`config.mk`:
```
export PLATFORM = asap7
export DESIGN_NAME = ingress_rdreq_dispatch
export DESIGN_NICKNAME = d
export VERILOG_FILES = /design/src/rtl/pcie_rdreq_pkg.sv /design/src/rtl/rdreq_ctx_fifo.sv /design/src/rtl/ingress_rdreq_dispatch.sv
export SDC_FILE = /design/constraint.sdc
export NUM_CORES = 1
export LEC_CHECK = 0
export ABC_AREA = 1
export BUFFER_PORTS_ARGS = -buffer_cell BUFx2_ASAP7_75t_R
export CORE_MARGIN = 1
export CORE_UTILIZATION = 55
export CORNER = TC
export DETAILED_ROUTE_END_ITERATION = 10
export PLACE_DENSITY_LB_ADDON = 0.3
export SYNTH_ARGS = -nofsm -noshare
export SYNTH_HDL_FRONTEND = slang
export SYNTH_SLANG_ARGS = --single-unit
export TNS_END_PERCENT = 1
```
`constraint.sdc`:
```
# times in ps, capacitances in fF
create_clock -name clk -period 666 [get_ports clk]
set_input_delay 33.3 -clock clk [delete_from_list [all_inputs] [get_ports clk]]
set_output_delay 33.3 -clock clk [all_outputs]
set_load 3 [all_outputs]
```
`src/rtl/pcie_rdreq_pkg.sv`:
```
// Shared types and encodings for the ingress read-request dispatcher.
package pcie_rdreq_pkg;

   localparam int PCIE_DATA_WIDTH = 256;
   localparam int PCIE_DATA_KW    = PCIE_DATA_WIDTH / 32;

   typedef struct packed {
      logic [63:0] addr;
      logic [9:0]  length;
      logic [15:0] requester_id;
      logic [7:0]  tag;
      logic [2:0]  tc;
      logic [1:0]  attr;
   } tlp_head_t;

   typedef struct packed {
      logic [15:0] requester_id;
      logic [7:0]  tag;
      logic [6:0]  lower_addr;
      logic [2:0]  tc;
      logic [1:0]  attr;
   } rdreq_ctx_t;

   // DW offset within a channel's 64-byte register window (addr[5:2])
   localparam logic [3:0] OFS_TX_LEN  = 4'b1000;
   localparam logic [3:0] OFS_TX_ADDR = 4'b1001;
   localparam logic [3:0] OFS_TX_CTRL = 4'b1110;
   localparam logic [3:0] OFS_RX_CTRL = 4'b1101;
   localparam logic [3:0] OFS_GLB_0   = 4'b1010;
   localparam logic [3:0] OFS_GLB_1   = 4'b1011;
   localparam logic [3:0] OFS_GLB_2   = 4'b1100;
   localparam logic [3:0] OFS_GLB_3   = 4'b1111;

   localparam logic [1:0] ACT_TX   = 2'b00;
   localparam logic [1:0] ACT_RX   = 2'b01;
   localparam logic [1:0] ACT_GLB  = 2'b10;
   localparam logic [1:0] ACT_NONE = 2'b11;

   localparam logic [2:0] REG_0    = 3'b000;
   localparam logic [2:0] REG_1    = 3'b001;
   localparam logic [2:0] REG_2    = 3'b010;
   localparam logic [2:0] REG_3    = 3'b011;
   localparam logic [2:0] REG_NONE = 3'b111;

   function automatic rdreq_ctx_t ctx_from_head(input tlp_head_t h);
      rdreq_ctx_t c;
      c.requester_id = h.requester_id;
      c.tag          = h.tag;
      c.lower_addr   = {h.addr[6:2], 2'b00};
      c.tc           = h.tc;
      c.attr         = h.attr;
      return c;
   endfunction

endpackage

```
`src/rtl/rdreq_ctx_fifo.sv`:
```
// Generic synchronous FIFO with wrap-bit pointers; head entry read from registered storage.
// Latency: push visible at the head the next cycle; push ignored when full, pop ignored when empty.
module rdreq_ctx_fifo #(
   parameter int WIDTH = 8,
   parameter int DEPTH = 4
) (
   input  logic             clk,
   input  logic             rst_n,
   input  logic             push_i,
   input  logic [WIDTH-1:0] push_dat_i,
   input  logic             pop_i,
   output logic [WIDTH-1:0] pop_dat_o,
   output logic             full_o,
   output logic             empty_o
);

   localparam int AW = $clog2(DEPTH);

   logic [AW:0]      wr_ptr_q, wr_ptr_d;
   logic [AW:0]      rd_ptr_q, rd_ptr_d;
   logic [WIDTH-1:0] mem_q [DEPTH];
   logic             push_ok;
   logic             pop_ok;

   assign full_o  = (wr_ptr_q[AW] != rd_ptr_q[AW]) && (wr_ptr_q[AW-1:0] == rd_ptr_q[AW-1:0]);
   assign empty_o = (wr_ptr_q == rd_ptr_q);
   assign push_ok = push_i && !full_o;
   assign pop_ok  = pop_i && !empty_o;

   assign pop_dat_o = mem_q[rd_ptr_q[AW-1:0]];

   always_comb begin
      wr_ptr_d = wr_ptr_q;
      rd_ptr_d = rd_ptr_q;
      if (push_ok) wr_ptr_d = wr_ptr_q + 1'b1;
      if (pop_ok)  rd_ptr_d = rd_ptr_q + 1'b1;
   end

   always_ff @(posedge clk or negedge rst_n) begin
      if (!rst_n) begin
         wr_ptr_q <= '0;
         rd_ptr_q <= '0;
      end else begin
         wr_ptr_q <= wr_ptr_d;
         rd_ptr_q <= rd_ptr_d;
      end
   end

   // Storage is reset so the head outputs read as zero straight out of reset
   always_ff @(posedge clk or negedge rst_n) begin
      if (!rst_n) begin
         for (int i = 0; i < DEPTH; i++) mem_q[i] <= '0;
      end else if (push_ok) begin
         mem_q[wr_ptr_q[AW-1:0]] <= push_dat_i;
      end
   end

endmodule

```
`src/rtl/ingress_rdreq_dispatch.sv`:
```
// Decodes memory-read TLPs into {reg,action,channel} + completion context, queues and dispatches them; optional RDREQ_UNMAPPED_CNT_EN counter.
// Latency: accept to rd_valid 1 cycle min; rdreq_rdy drops when the FIFO is full or MAX_OUTSTANDING reads await cpl_done.
module ingress_rdreq_dispatch
   import pcie_rdreq_pkg::*;
#(
   parameter int CHANNEL_NUM     = 12,
   parameter int CH_W            = 4,
   parameter int FIFO_DEPTH      = 4,
   parameter int MAX_OUTSTANDING = 8,
   parameter int TDEST_W         = CH_W + 5
) (
   input  logic                       clk,
   input  logic                       rst_n,
   input  logic [PCIE_DATA_WIDTH-1:0] rdreq_data,
   input  logic [PCIE_DATA_KW-1:0]    rdreq_keep,
   input  tlp_head_t                  rdreq_meta,
   input  logic                       rdreq_valid,
   output logic                       rdreq_rdy,
   output logic                       rd_valid,
   input  logic                       rd_ready,
   output logic [TDEST_W-1:0]         rd_tdest,
   output rdreq_ctx_t                 rd_ctx,
   output logic                       rd_err,
   input  logic                       cpl_done,
   output logic [7:0]                 outstanding
`ifdef RDREQ_UNMAPPED_CNT_EN
   ,
   output logic [15:0]                unmapped_cnt
`endif
);

   localparam int             ENTRY_W  = 1 + TDEST_W + $bits(rdreq_ctx_t);
   localparam logic [CH_W:0]  CH_LIMIT = (CH_W + 1)'(CHANNEL_NUM);
   localparam logic [7:0]     MAX_OUT  = 8'(MAX_OUTSTANDING);

   logic [3:0]         ofs;
   logic [CH_W-1:0]    ch;
   logic [2:0]         dec_reg;
   logic [1:0]         dec_act;
   logic               chan_path;
   logic               unmapped;
   logic [CH_W-1:0]    dec_ch;
   logic               dec_err;
   logic [TDEST_W-1:0] dec_tdest;

   logic               accept;
   logic               cpl_dec;
   logic               rdy_en_q;
   logic [7:0]         outstanding_q, outstanding_d;

   logic [ENTRY_W-1:0] push_dat;
   logic [ENTRY_W-1:0] pop_dat;
   logic               fifo_full;
   logic               fifo_empty;
   logic               unused_ok;

   assign unused_ok = ^{rdreq_data, rdreq_keep, rdreq_meta};

   assign ofs = rdreq_meta.addr[5:2];
   assign ch  = rdreq_meta.addr[6 +: CH_W];

   always_comb begin
      dec_reg   = REG_NONE;
      dec_act   = ACT_NONE;
      chan_path = 1'b0;
      unmapped  = 1'b0;
      case (ofs)
         OFS_TX_LEN:  begin dec_reg = REG_0; dec_act = ACT_TX;  chan_path = 1'b1; end
         OFS_TX_ADDR: begin dec_reg = REG_1; dec_act = ACT_TX;  chan_path = 1'b1; end
         OFS_TX_CTRL: begin dec_reg = REG_2; dec_act = ACT_TX;  chan_path = 1'b1; end
         OFS_RX_CTRL: begin dec_reg = REG_2; dec_act = ACT_RX;  chan_path = 1'b1; end
         OFS_GLB_0:   begin dec_reg = REG_0; dec_act = ACT_GLB; end
         OFS_GLB_1:   begin dec_reg = REG_1; dec_act = ACT_GLB; end
         OFS_GLB_2:   begin dec_reg = REG_2; dec_act = ACT_GLB; end
         OFS_GLB_3:   begin dec_reg = REG_3; dec_act = ACT_GLB; end
         default:     unmapped = 1'b1;
      endcase
   end

   // Only per-channel registers carry a channel; global and unmapped hits report channel 0
   assign dec_ch    = chan_path ? ch : '0;
   assign dec_err   = unmapped
                    || (chan_path && ({1'b0, ch} >= CH_LIMIT))
                    || (rdreq_meta.length != 10'd1);
   assign dec_tdest = {dec_reg, dec_act, dec_ch};

   // rdy_en_q keeps rdreq_rdy low for the whole reset and releases it one clock later
   assign rdreq_rdy = rdy_en_q && !fifo_full && (outstanding_q < MAX_OUT);
   assign accept    = rdreq_valid && rdreq_rdy;
   assign cpl_dec   = cpl_done && (outstanding_q != 8'd0);

   assign push_dat = {dec_err, dec_tdest, ctx_from_head(rdreq_meta)};

   rdreq_ctx_fifo #(
      .WIDTH (ENTRY_W),
      .DEPTH (FIFO_DEPTH)
   ) u_fifo (
      .clk        (clk),
      .rst_n      (rst_n),
      .push_i     (accept),
      .push_dat_i (push_dat),
      .pop_i      (rd_valid && rd_ready),
      .pop_dat_o  (pop_dat),
      .full_o     (fifo_full),
      .empty_o    (fifo_empty)
   );

   assign rd_valid                   = !fifo_empty;
   assign {rd_err, rd_tdest, rd_ctx} = pop_dat;

   always_comb begin
      outstanding_d = outstanding_q;
      case ({accept, cpl_dec})
         2'b10:   outstanding_d = outstanding_q + 8'd1;
         2'b01:   outstanding_d = outstanding_q - 8'd1;
         default: outstanding_d = outstanding_q;
      endcase
   end

   always_ff @(posedge clk or negedge rst_n) begin
      if (!rst_n) begin
         rdy_en_q      <= 1'b0;
         outstanding_q <= '0;
      end else begin
         rdy_en_q      <= 1'b1;
         outstanding_q <= outstanding_d;
      end
   end

   assign outstanding = outstanding_q;

`ifdef RDREQ_UNMAPPED_CNT_EN
   logic [15:0] unmapped_cnt_q, unmapped_cnt_d;

   always_comb begin
      unmapped_cnt_d = unmapped_cnt_q;
      if (accept && dec_err && (unmapped_cnt_q != 16'hFFFF)) begin
         unmapped_cnt_d = unmapped_cnt_q + 16'd1;
      end
   end

   always_ff @(posedge clk or negedge rst_n) begin
      if (!rst_n) unmapped_cnt_q <= '0;
      else        unmapped_cnt_q <= unmapped_cnt_d;
   end

   assign unmapped_cnt = unmapped_cnt_q;
`endif

endmodule

```
# ---- Word-level counts from Yosys, hierarchy flattened
# Index checks and enable logic that the tools add are counted.
dict set report word_totals {
  register_bits 199
  output_inout_bits 56
  word_cells 68
}
dict set report classes {
  n_bitwise 2
  add_sub_neg 4
  n_eq_ne 14
  reduce_logical 23
  magnitude_cmp 5
  muxes 12
}
# op count
set op_table {}
lappend op_table {{184-bit bitwise mux} 1}
lappend op_table {{46-bit 2-to-1 mux} 3}
lappend op_table {{46-bit binary-select mux with 2-bit select} 1}
lappend op_table {{46-bit demux with 2-bit select} 1}
lappend op_table {{4-bit equality test, second input constant} 8}
lappend op_table {{8-bit case mux with 2 select lines} 1}
lappend op_table {{3-bit case mux with 4 select lines} 1}
lappend op_table {{1-bit logical AND} 10}
lappend op_table {{10-bit by 1-bit inequality test with 1-bit output, second input constant} 1}
lappend op_table {{8-bit by 1-bit adder with 8-bit output, second input constant} 1}
lappend op_table {{8-bit by 4-bit less-than comparator with 1-bit output, second input constant} 1}
lappend op_table {{8-bit nonzero test} 1}
lappend op_table {{4-bit OR reduction} 2}
lappend op_table {{8-bit OR reduction} 1}
lappend op_table {{8-bit by 1-bit subtractor with 8-bit output, second input constant} 1}
lappend op_table {{3-bit by 1-bit adder with 3-bit output, second input constant} 2}
lappend op_table {{3-bit greater-or-equal comparator, second input constant} 2}
lappend op_table {{2-bit NOT with 3-bit output} 2}
lappend op_table {{2-bit case mux with 3 select lines} 1}
lappend op_table {{3-bit OR reduction} 2}
lappend op_table {{4-bit greater-or-equal comparator, second input constant} 1}
lappend op_table {{4-bit 2-to-1 mux} 1}
lappend op_table {{2-bit OR reduction} 2}
lappend op_table {{3-bit equality test} 1}
lappend op_table {{other kinds (9)} 12}

# ---- Logic depth before layout (Yosys ltp)
# Gate-level depths: netlist of the first run.
dict set report logic_depth {
  word_depth 8
  depth_mapped 12
  ltp_nobuf 12
}

# ---- Cells and area by module
# From an unflattened synthesis of the first run, not the netlist that was laid out.
dict set report unflattened {
  hier_cells 1428
  area_unflattened_um2 197.646
}
# module instances cells_each area_each_um2
set modules_own_cells {}
lappend modules_own_cells {rdreq_ctx_fifo 1 1305 182.935}
lappend modules_own_cells {ingress_rdreq_dispatch 1 123 14.711}

# ---- Least setup slack after synthesis of the first run
# Ideal clock, no wire load.
dict set report synth_path {
  path_type {reg2reg}
  from {register u_fifo.wr_ptr_q[0]}
  to {register outstanding_q[4] (netlist: outstanding[4])}
  t_required_ps 647.2
  path_slack_ps 271.8
  t_arrival_ps 375.4
  stages_incl_launch_ff 12
  path_buffers 0
  setup_time_ps 18.8
  cell_sequence {DFFASRHQNx1 > XNOR2x1 > NAND3x2 > NAND2x2 > OAI21x1 > INVx2 > FAx1 > NOR3x1 > NAND2x1 > NAND2x1 > XOR2x2 > AO21x2}
}
dict set report synth_between {
  elab_chain_len 8
  elab_cells_between_ends 10
  cone_classes {3 x eq/ne; 1 x mux; 6 x reduce/logical}
}
# item line_no
set synth_lines {}
lappend synth_lines {{start, declared} rdreq_ctx_fifo.sv:19} ;# logic [AW:0] wr_ptr_q, wr_ptr_d;
lappend synth_lines {{start signal, assigned} rdreq_ctx_fifo.sv:44} ;# wr_ptr_q <= wr_ptr_d;
lappend synth_lines {{2-bit equality test *} rdreq_ctx_fifo.sv:25} ;# assign full_o = (wr_ptr_q[AW] != rd_ptr_q[AW]) && (wr_ptr_q[AW-1:0] == rd_ptr_q[AW-1:0]);
lappend synth_lines {{1-bit logical AND *} rdreq_ctx_fifo.sv:25}
lappend synth_lines {{1-bit logical NOT *} ingress_rdreq_dispatch.sv:88} ;# assign rdreq_rdy = rdy_en_q && !fifo_full && (outstanding_q < MAX_OUT);
lappend synth_lines {{1-bit logical AND * (2 in series)} ingress_rdreq_dispatch.sv:88}
lappend synth_lines {{1-bit logical AND *} ingress_rdreq_dispatch.sv:89} ;# assign accept = rdreq_valid && rdreq_rdy;
lappend synth_lines {{2-bit by 1-bit equality test with 1-bit output or 2-bit equality test (tied branches)} ingress_rdreq_dispatch.sv:113} ;# case ({accept, cpl_dec})
lappend synth_lines {{8-bit case mux with 2 select lines or 2-bit nonzero test (tied branches)} --}
lappend synth_lines {{end signal, assigned} ingress_rdreq_dispatch.sv:126} ;# outstanding_q <= outstanding_d;
lappend synth_lines {{end, declared} ingress_rdreq_dispatch.sv:49} ;# logic [7:0] outstanding_q, outstanding_d;
# Every way passes the cells marked *; elsewhere a longest branch is shown, timed or not.
# A chain may end at the register's enable or synchronous reset.

==> results of run 1 <==
[cell families (layout without fill, tap and decap cells)]
family                   Yosys count  count (layout)  synth area share [%]
buffers and inverters            189             359                  7.38
XOR/XNOR                          17              17                  1.96
adder cells (fa/ha/maj)            1               1                 0.145
other                              2             194                0.0622
AO/OA/AOI/OAI                    337             337                  24.2
flip-flops                       191             191                  51.5
AND/OR/NAND/NOR                  229             229                  14.8
[flip-flops by register name, summed over array words and instances (netlist names)]
signal           cells
rdy_en_q             1
u_fifo.rd_ptr_q      3
outstanding          8
u_fifo.mem_q       176
u_fifo.wr_ptr_q      3
[routing by layer]
| layer | global-route usage (%) | share of wire (%) | vias up |
|---|---|---|---|
| M1 | - | - | 3669 |
| M2 | 25.7 | 36 | 5390 |
| M3 | 21.5 | 50 | 692 |
| M4 | 2.77 | 12 | 59 |
| M5 | 2.15 | 1.9 | 0 |
| M6 | 0 | 0 | 0 |
| M7 | 0 | 0 | - |
[timing repair]
action,CTS,global route
hold buffers,77,5
setup buffers,0,0
hold endpoints to repair,246,11
[stage by stage]
step	power [mW]	setup slack (ps)	utilization (%)	instance area (um^2)
after global placement	1.21	228	62.9	157
after floorplan	1.07	272	-	149
after detailed placement	1.22	225	62.9	157
final	1.49	136	67.5	168
after CTS	1.49	133	67.4	168
after global routing	1.54	112	67.5	168
[final cells by class]
type	instances	area, um^2	area share [%]
Clock buffer	21	4.02	2.39
Clock inverter	11	1.57	0.935
Inverter	126	5.55	3.30
Multi-Input combinational cell	584	57.8	34.3
Sequential cell	191	72.4	43.0
Tap cell	116	3.38	2.01
Tie cell	194	8.49	5.04
Timing Repair Buffer	201	15.2	9.02
[critical path, delay by kind of cell (launching register included)]
family,cells,cell delay [ps]
buffers and inverters,3,160
AO/OA/AOI/OAI,1,39
AND/OR/NAND/NOR,1,137
flip-flops,1,66
[placed cells by master (no fill, tap or decap), types with 2 or more instances in the layout]
cell and count:
AND2x2 16, NAND3x1 4, OAI21x1 7, AO221x1 44
INVx1 123, NOR3x1 2, OR4x1 2, AOI21x1 56
OR3x1 2, AND3x1 12, TIEHIx1 192, AO21x1 220
CKINVDCx5p33 2, BUFx10 18, DFFASRHQNx1 191, OA21x2 9
BUFx6f 5, INVx4 3, TIELOx1 2, NAND2x1 11
INVx2 3, XNOR2x1 2, BUFx2 187, XOR2x2 14
INVx6 3, BUFx3 9, NOR2x1 177
[final timing paths]
path | endpoint | cells after the start | startpoint | slack (ps)
max | rd_ctx[0] | 5 | u_fifo.rd_ptr_q[0] | 136
min | u_fifo.mem_q[14] | 4 | rst_n | 4
max reg2reg | u_fifo.mem_q[44] | 8 | u_fifo.wr_ptr_q[0] | 214
min reg2reg | u_fifo.mem_q[181] | 1 | u_fifo.mem_q[181] | 57
max in group asynchronous | u_fifo.mem_q[159] | 5 | rst_n | 518
min in group clk | u_fifo.mem_q[63] | 4 | rdreq_meta[10] | 4
[power breakdown]
part           total, mW  switching (mW)  internal [mW]
combinational      0.678           0.365          0.313
sequential         0.540          0.0762          0.464
clock              0.269           0.135          0.134
[synth_stat cells (all sizes together), types with 3 or more instances]
master	number	share of area, %
XNOR2	3	0.36
NAND3	5	0.66
OA21	9	0.65
OAI21	7	0.58
BUF	63	3.4
AO221	44	4.6
AO21	221	14
XOR2	14	1.6
AND2	16	1.0
NAND2	12	0.79
AOI21	56	4.6
NOR2	177	11
INV	126	3.9
DFFASRHQN	191	51
AND3	12	0.75
==> run metrics, run 1 <==
initial core utilization=56.4%; DIE AREA=roughly 320 um^2; WP data arrival=between 400 and 500 ps; Pleak=119 nW; initial DRC count=245; Power Density=approximately 8800 mW/mm^2; Async SR Flop Fraction=100%; slew of the pin with the lowest slew margin=~260 ps; skew final=6.97 ps; Final Max Slew Viols=0; fill cell count=roughly 1.3k; CP most frequent cell=BUFx3; CP endpoint kind=output pin; worst-case clock buffer depth=2; chip width=18.0 um; drt wl/cell=1.93 um; DP Cell Count=1330; FMAX=1890 MHz; Chip Height=18.0 um; ratio of cells with drive above 1 in the final layout=21.0%; Critical Path Fanout Max=46; Post-Syn Area per Cell=0.146 um^2; row count=58; Ys Warns=1; Cell variety after synth=28; required time worst endpoint=633 ps; Rel. slew slack=19.1%; clock slew at reported path FFs=19 ps; vias in the first global route=9060; Tmin final=between 500 and 600 ps; largest net degree at the start of global routing=approximately 100; post-DR vias/cell=slightly below 7; Top Ports=428; input/output buffers=105; WL M4=about 330 um; WHS=3.77 ps; cells along the critical path=BUFx3 > NOR2x1 > BUFx3 > AO221x1 > BUFx2; Synth Instances=966; Core ar.=249 um^2; RSZ-0062 raised after global routing=false; final worst-path cycle share=79.5%; total CTS buffers=17; HP Class=in -> async; first-pass GRT wire length=4490 um; H-tree depth=4; DRT antenna net count=0; DP HPWL=1730 um; Clock Latency Late Sink=88 ps; M3 wire length=1390 um; max_cap viols=0; Seq cells post-synth=191; DR vias=9810; crit start category=register; DRT Pass-1 Iters=4; setup TNS=0 ps; P&R area growth vs syn=19.7%; clk sinks=~190; crit-path max cell delay=roughly 140 ps; Routability Congestion=0.537; gr usage total=between 10% and 20%; non-filler cells, final=1444; final hold violations=0; CTS tree=done; wirelength, routed=2790 um; Final nets=1688; worst setup path class=reg -> out; Max VDD drop=4350 uV; Antenna diodes=0; status=completed; register area share after synthesis=51.5%; GRT overflow=0; slowest CP cell=NOR2x1; Synth Cell Area=between 100 and 150 um^2; WL M2=1010 um; # DRC=0; cts repair resizes=0; top_reg_cell synth=DFFASRHQNx1; setup violators final=0; root buffer cell=BUFx4
(Power assumes the default switching activity.)
==> run 2: changes to the inputs <==
--- a/config.mk
+++ b/config.mk
@@ -8,7 +8,7 @@
 export ABC_AREA = 1
 export BUFFER_PORTS_ARGS = -buffer_cell BUFx2_ASAP7_75t_R
 export CORE_MARGIN = 1
-export CORE_UTILIZATION = 55
+export CORE_UTILIZATION = 51
 export CORNER = TC
 export DETAILED_ROUTE_END_ITERATION = 10
 export PLACE_DENSITY_LB_ADDON = 0.3
==> constraint.sdc (replaced) <==
# times in ps, capacitances in fF
create_clock -name clk -period 500 [get_ports clk]
set_input_delay 25 -clock clk [delete_from_list [all_inputs] [get_ports clk]]
set_output_delay 25 -clock clk [all_outputs]
set_load 3 [all_outputs]
==> run metrics, run 2 (synthesized netlist as in run 1, its figures left out) <==
status=completed; pre-CTS WS=98.1 ps (-127 ps); vias in the first global route=9401 (+3.8%); HP Class=in -> reg; WL M4=337 um (+1.8%); Routability Congestion=0.543 (+1.0%); required time worst endpoint=475 ps (-158 ps); Critical Path Fanout Max=46 (unchanged); Power Density=11500 mW/mm^2 (+30%); net load switching power=0.779 mW (+35%); Core ar.=273 um^2 (+9.5%); Gate power share=46.5% (+0.9 points); setup violators final=0 (unchanged); ratio of cells with drive above 1 in the final layout=24.6% (+3.6 points); max_cap viols=0 (unchanged); Post-CTS Setup Bufs=0 (unchanged); gr usage total=10.2% (-0.40 points); FF/Latch Area=72.4 um^2 (unchanged); Max VDD drop=4820 uV (+11%); slew of the pin with the lowest slew margin=222 ps (-36.9 ps); clock power share=17.6% (-0.5 points); CTS tree=done; P&R area growth vs syn=23.7%; largest net degree at the start of global routing=65 (-37%); first-pass GRT wire length=4630 um (+3.0%); post-DR vias/cell=6.63 (-2.4%); crit start category=register; FMAX=between 2000 and 2500 MHz; skew final=6.82 ps (-0.147 ps); DRT Pass-1 Iters=4 (unchanged); worst-case clock buffer depth=2 (unchanged); Biggest register=u_fifo.mem_q; worst setup path class=reg -> out; final worst-path cycle share=90.4%; final hold violations=0 (unchanged); final setup margin=48.2 ps (-88.0 ps); M3 wire length=1380 um (-1.1%); Largest register FFs=176 (unchanged); DRT antenna net count=0 (unchanged); drt wl/cell=1.88 um (-2.7%); clock slew at reported path FFs=20 ps (about the same); Final nets=1752 (+3.8%); root buffer cell=BUFx4; RSZ-0062 raised after global routing=false; GRT overflow=0 (unchanged); total CTS buffers=17 (unchanged); combined area of the multi-input logic cells=57.8 um^2 (unchanged); H-tree depth=4 (unchanged); DIE AREA=346 um^2 (+7.0%); setup TNS=0 ps (unchanged); Rel. slew slack=30.6% (+12 points); Top Ports=428 (unchanged); switching part of the total=38.9% (+0.20 points); DP HPWL=1730 um (-0.16%); # DRC=0 (unchanged); Final Max Slew Viols=0 (unchanged); share of power burned in registers=35.9% (-0.4 points); Chip Height=18.6 um (+3.4%); most common cell after layout, fill and taps aside=BUFx2; Clock Latency Late Sink=88 ps (about the same); CP endpoint kind=output pin; fill cell count=1382 (+4.4%); Antenna diodes=0 (unchanged); total chip power=2.00 mW (+35%); WP data arrival=427 ps (-70 ps); Pleak=125 nW (+5.7%); initial core utilization=51.5% (-4.9 points); clk sinks=191 (unchanged); input/output buffers=105 (unchanged); most frequent cells in the layout=247 x BUFx2, 220 x AO21x1, 192 x TIEHIx1; DR vias=10.0k (+2.3%); Tmin final=452 ps; wirelength, routed=2850 um (+2.0%); chip width=18.6 um (+3.4%); WL M2=1090 um (+7.2%); row count=61 (+5.2%); internal power=1.22 mW (+34%); initial DRC count=306 (+25%)
==> run 2: final timing paths <==
check,from,to,slack [ps],cells past startpoint
max,u_fifo.rd_ptr_q[0],rd_ctx[21],48,5
min,rdreq_meta[43],u_fifo.mem_q[89],5,4
max reg2reg,u_fifo.wr_ptr_q[0],u_fifo.mem_q[120],68,9
min reg2reg,u_fifo.mem_q[181],u_fifo.mem_q[181],58,1
max in group asynchronous,rst_n,u_fifo.mem_q[110],326,6
min in group asynchronous,rst_n,u_fifo.mem_q[156],14,5
==> run 2: repair_timing <==
item,CTS,global route
gates resized for setup,0,0
endpoints found under the hold margin,281,11
hold buffers,141,2
==> run 2: routing by layer <==
metal  track usage (%)  share of wire [%]  vias to the layer above
M7                   0                  0                        -
M6                   0                  0                        0
M3                20.2                 48                      624
M1                   -                  -                     3797
M2                25.3                 38                     5553
M5                1.78                1.6                        0
M4                2.99                 12                       60
==> run 2: cell type report <==
type / count / area share (%)
clock buffers: 18 / 2.05
clock inverters: 14 / 1.36
inverters: 126 / 3.19
multi-input cells: 584 / 33.2
flip-flops and latches: 191 / 41.6
well taps: 122 / 2.04
tie cells: 194 / 4.88
repair buffers: 265 / 11.6
==> run 2: power groups by stage <==
stage	Sequential (mW)	Combinational (mW)	Clock, mW
global placement	0.729	0.894	0
global route	0.726	0.980	0.369
finish	0.719	0.930	0.353
floorplan	0.720	0.706	0
detailed placement	0.730	0.899	0
CTS	0.719	0.936	0.356
==> run 2: critical path, cell delays in order (launching register included) <==
cell	delay, ps
DFFASRHQNx1	66
BUFx3	70
NOR2x1	72
BUFx6f	51
AO221x1	41
BUFx2	26
==> run 2: metrics by stage <==
step | instances | instance area (um^2) | hold WS, ps | util, %
6_report | 1514 | 174 | 4.70 | 63.7
5_1_grt | 1514 | 174 | 0.817 | 63.7
3_3_place_gp | 1339 | 158 | 54.7 | 57.7
4_1_cts | 1512 | 174 | 0.909 | 63.7
3_5_place_dp | 1339 | 158 | 54.6 | 57.7
2_1_floorplan | 1158 | 149 | 3.84 | -
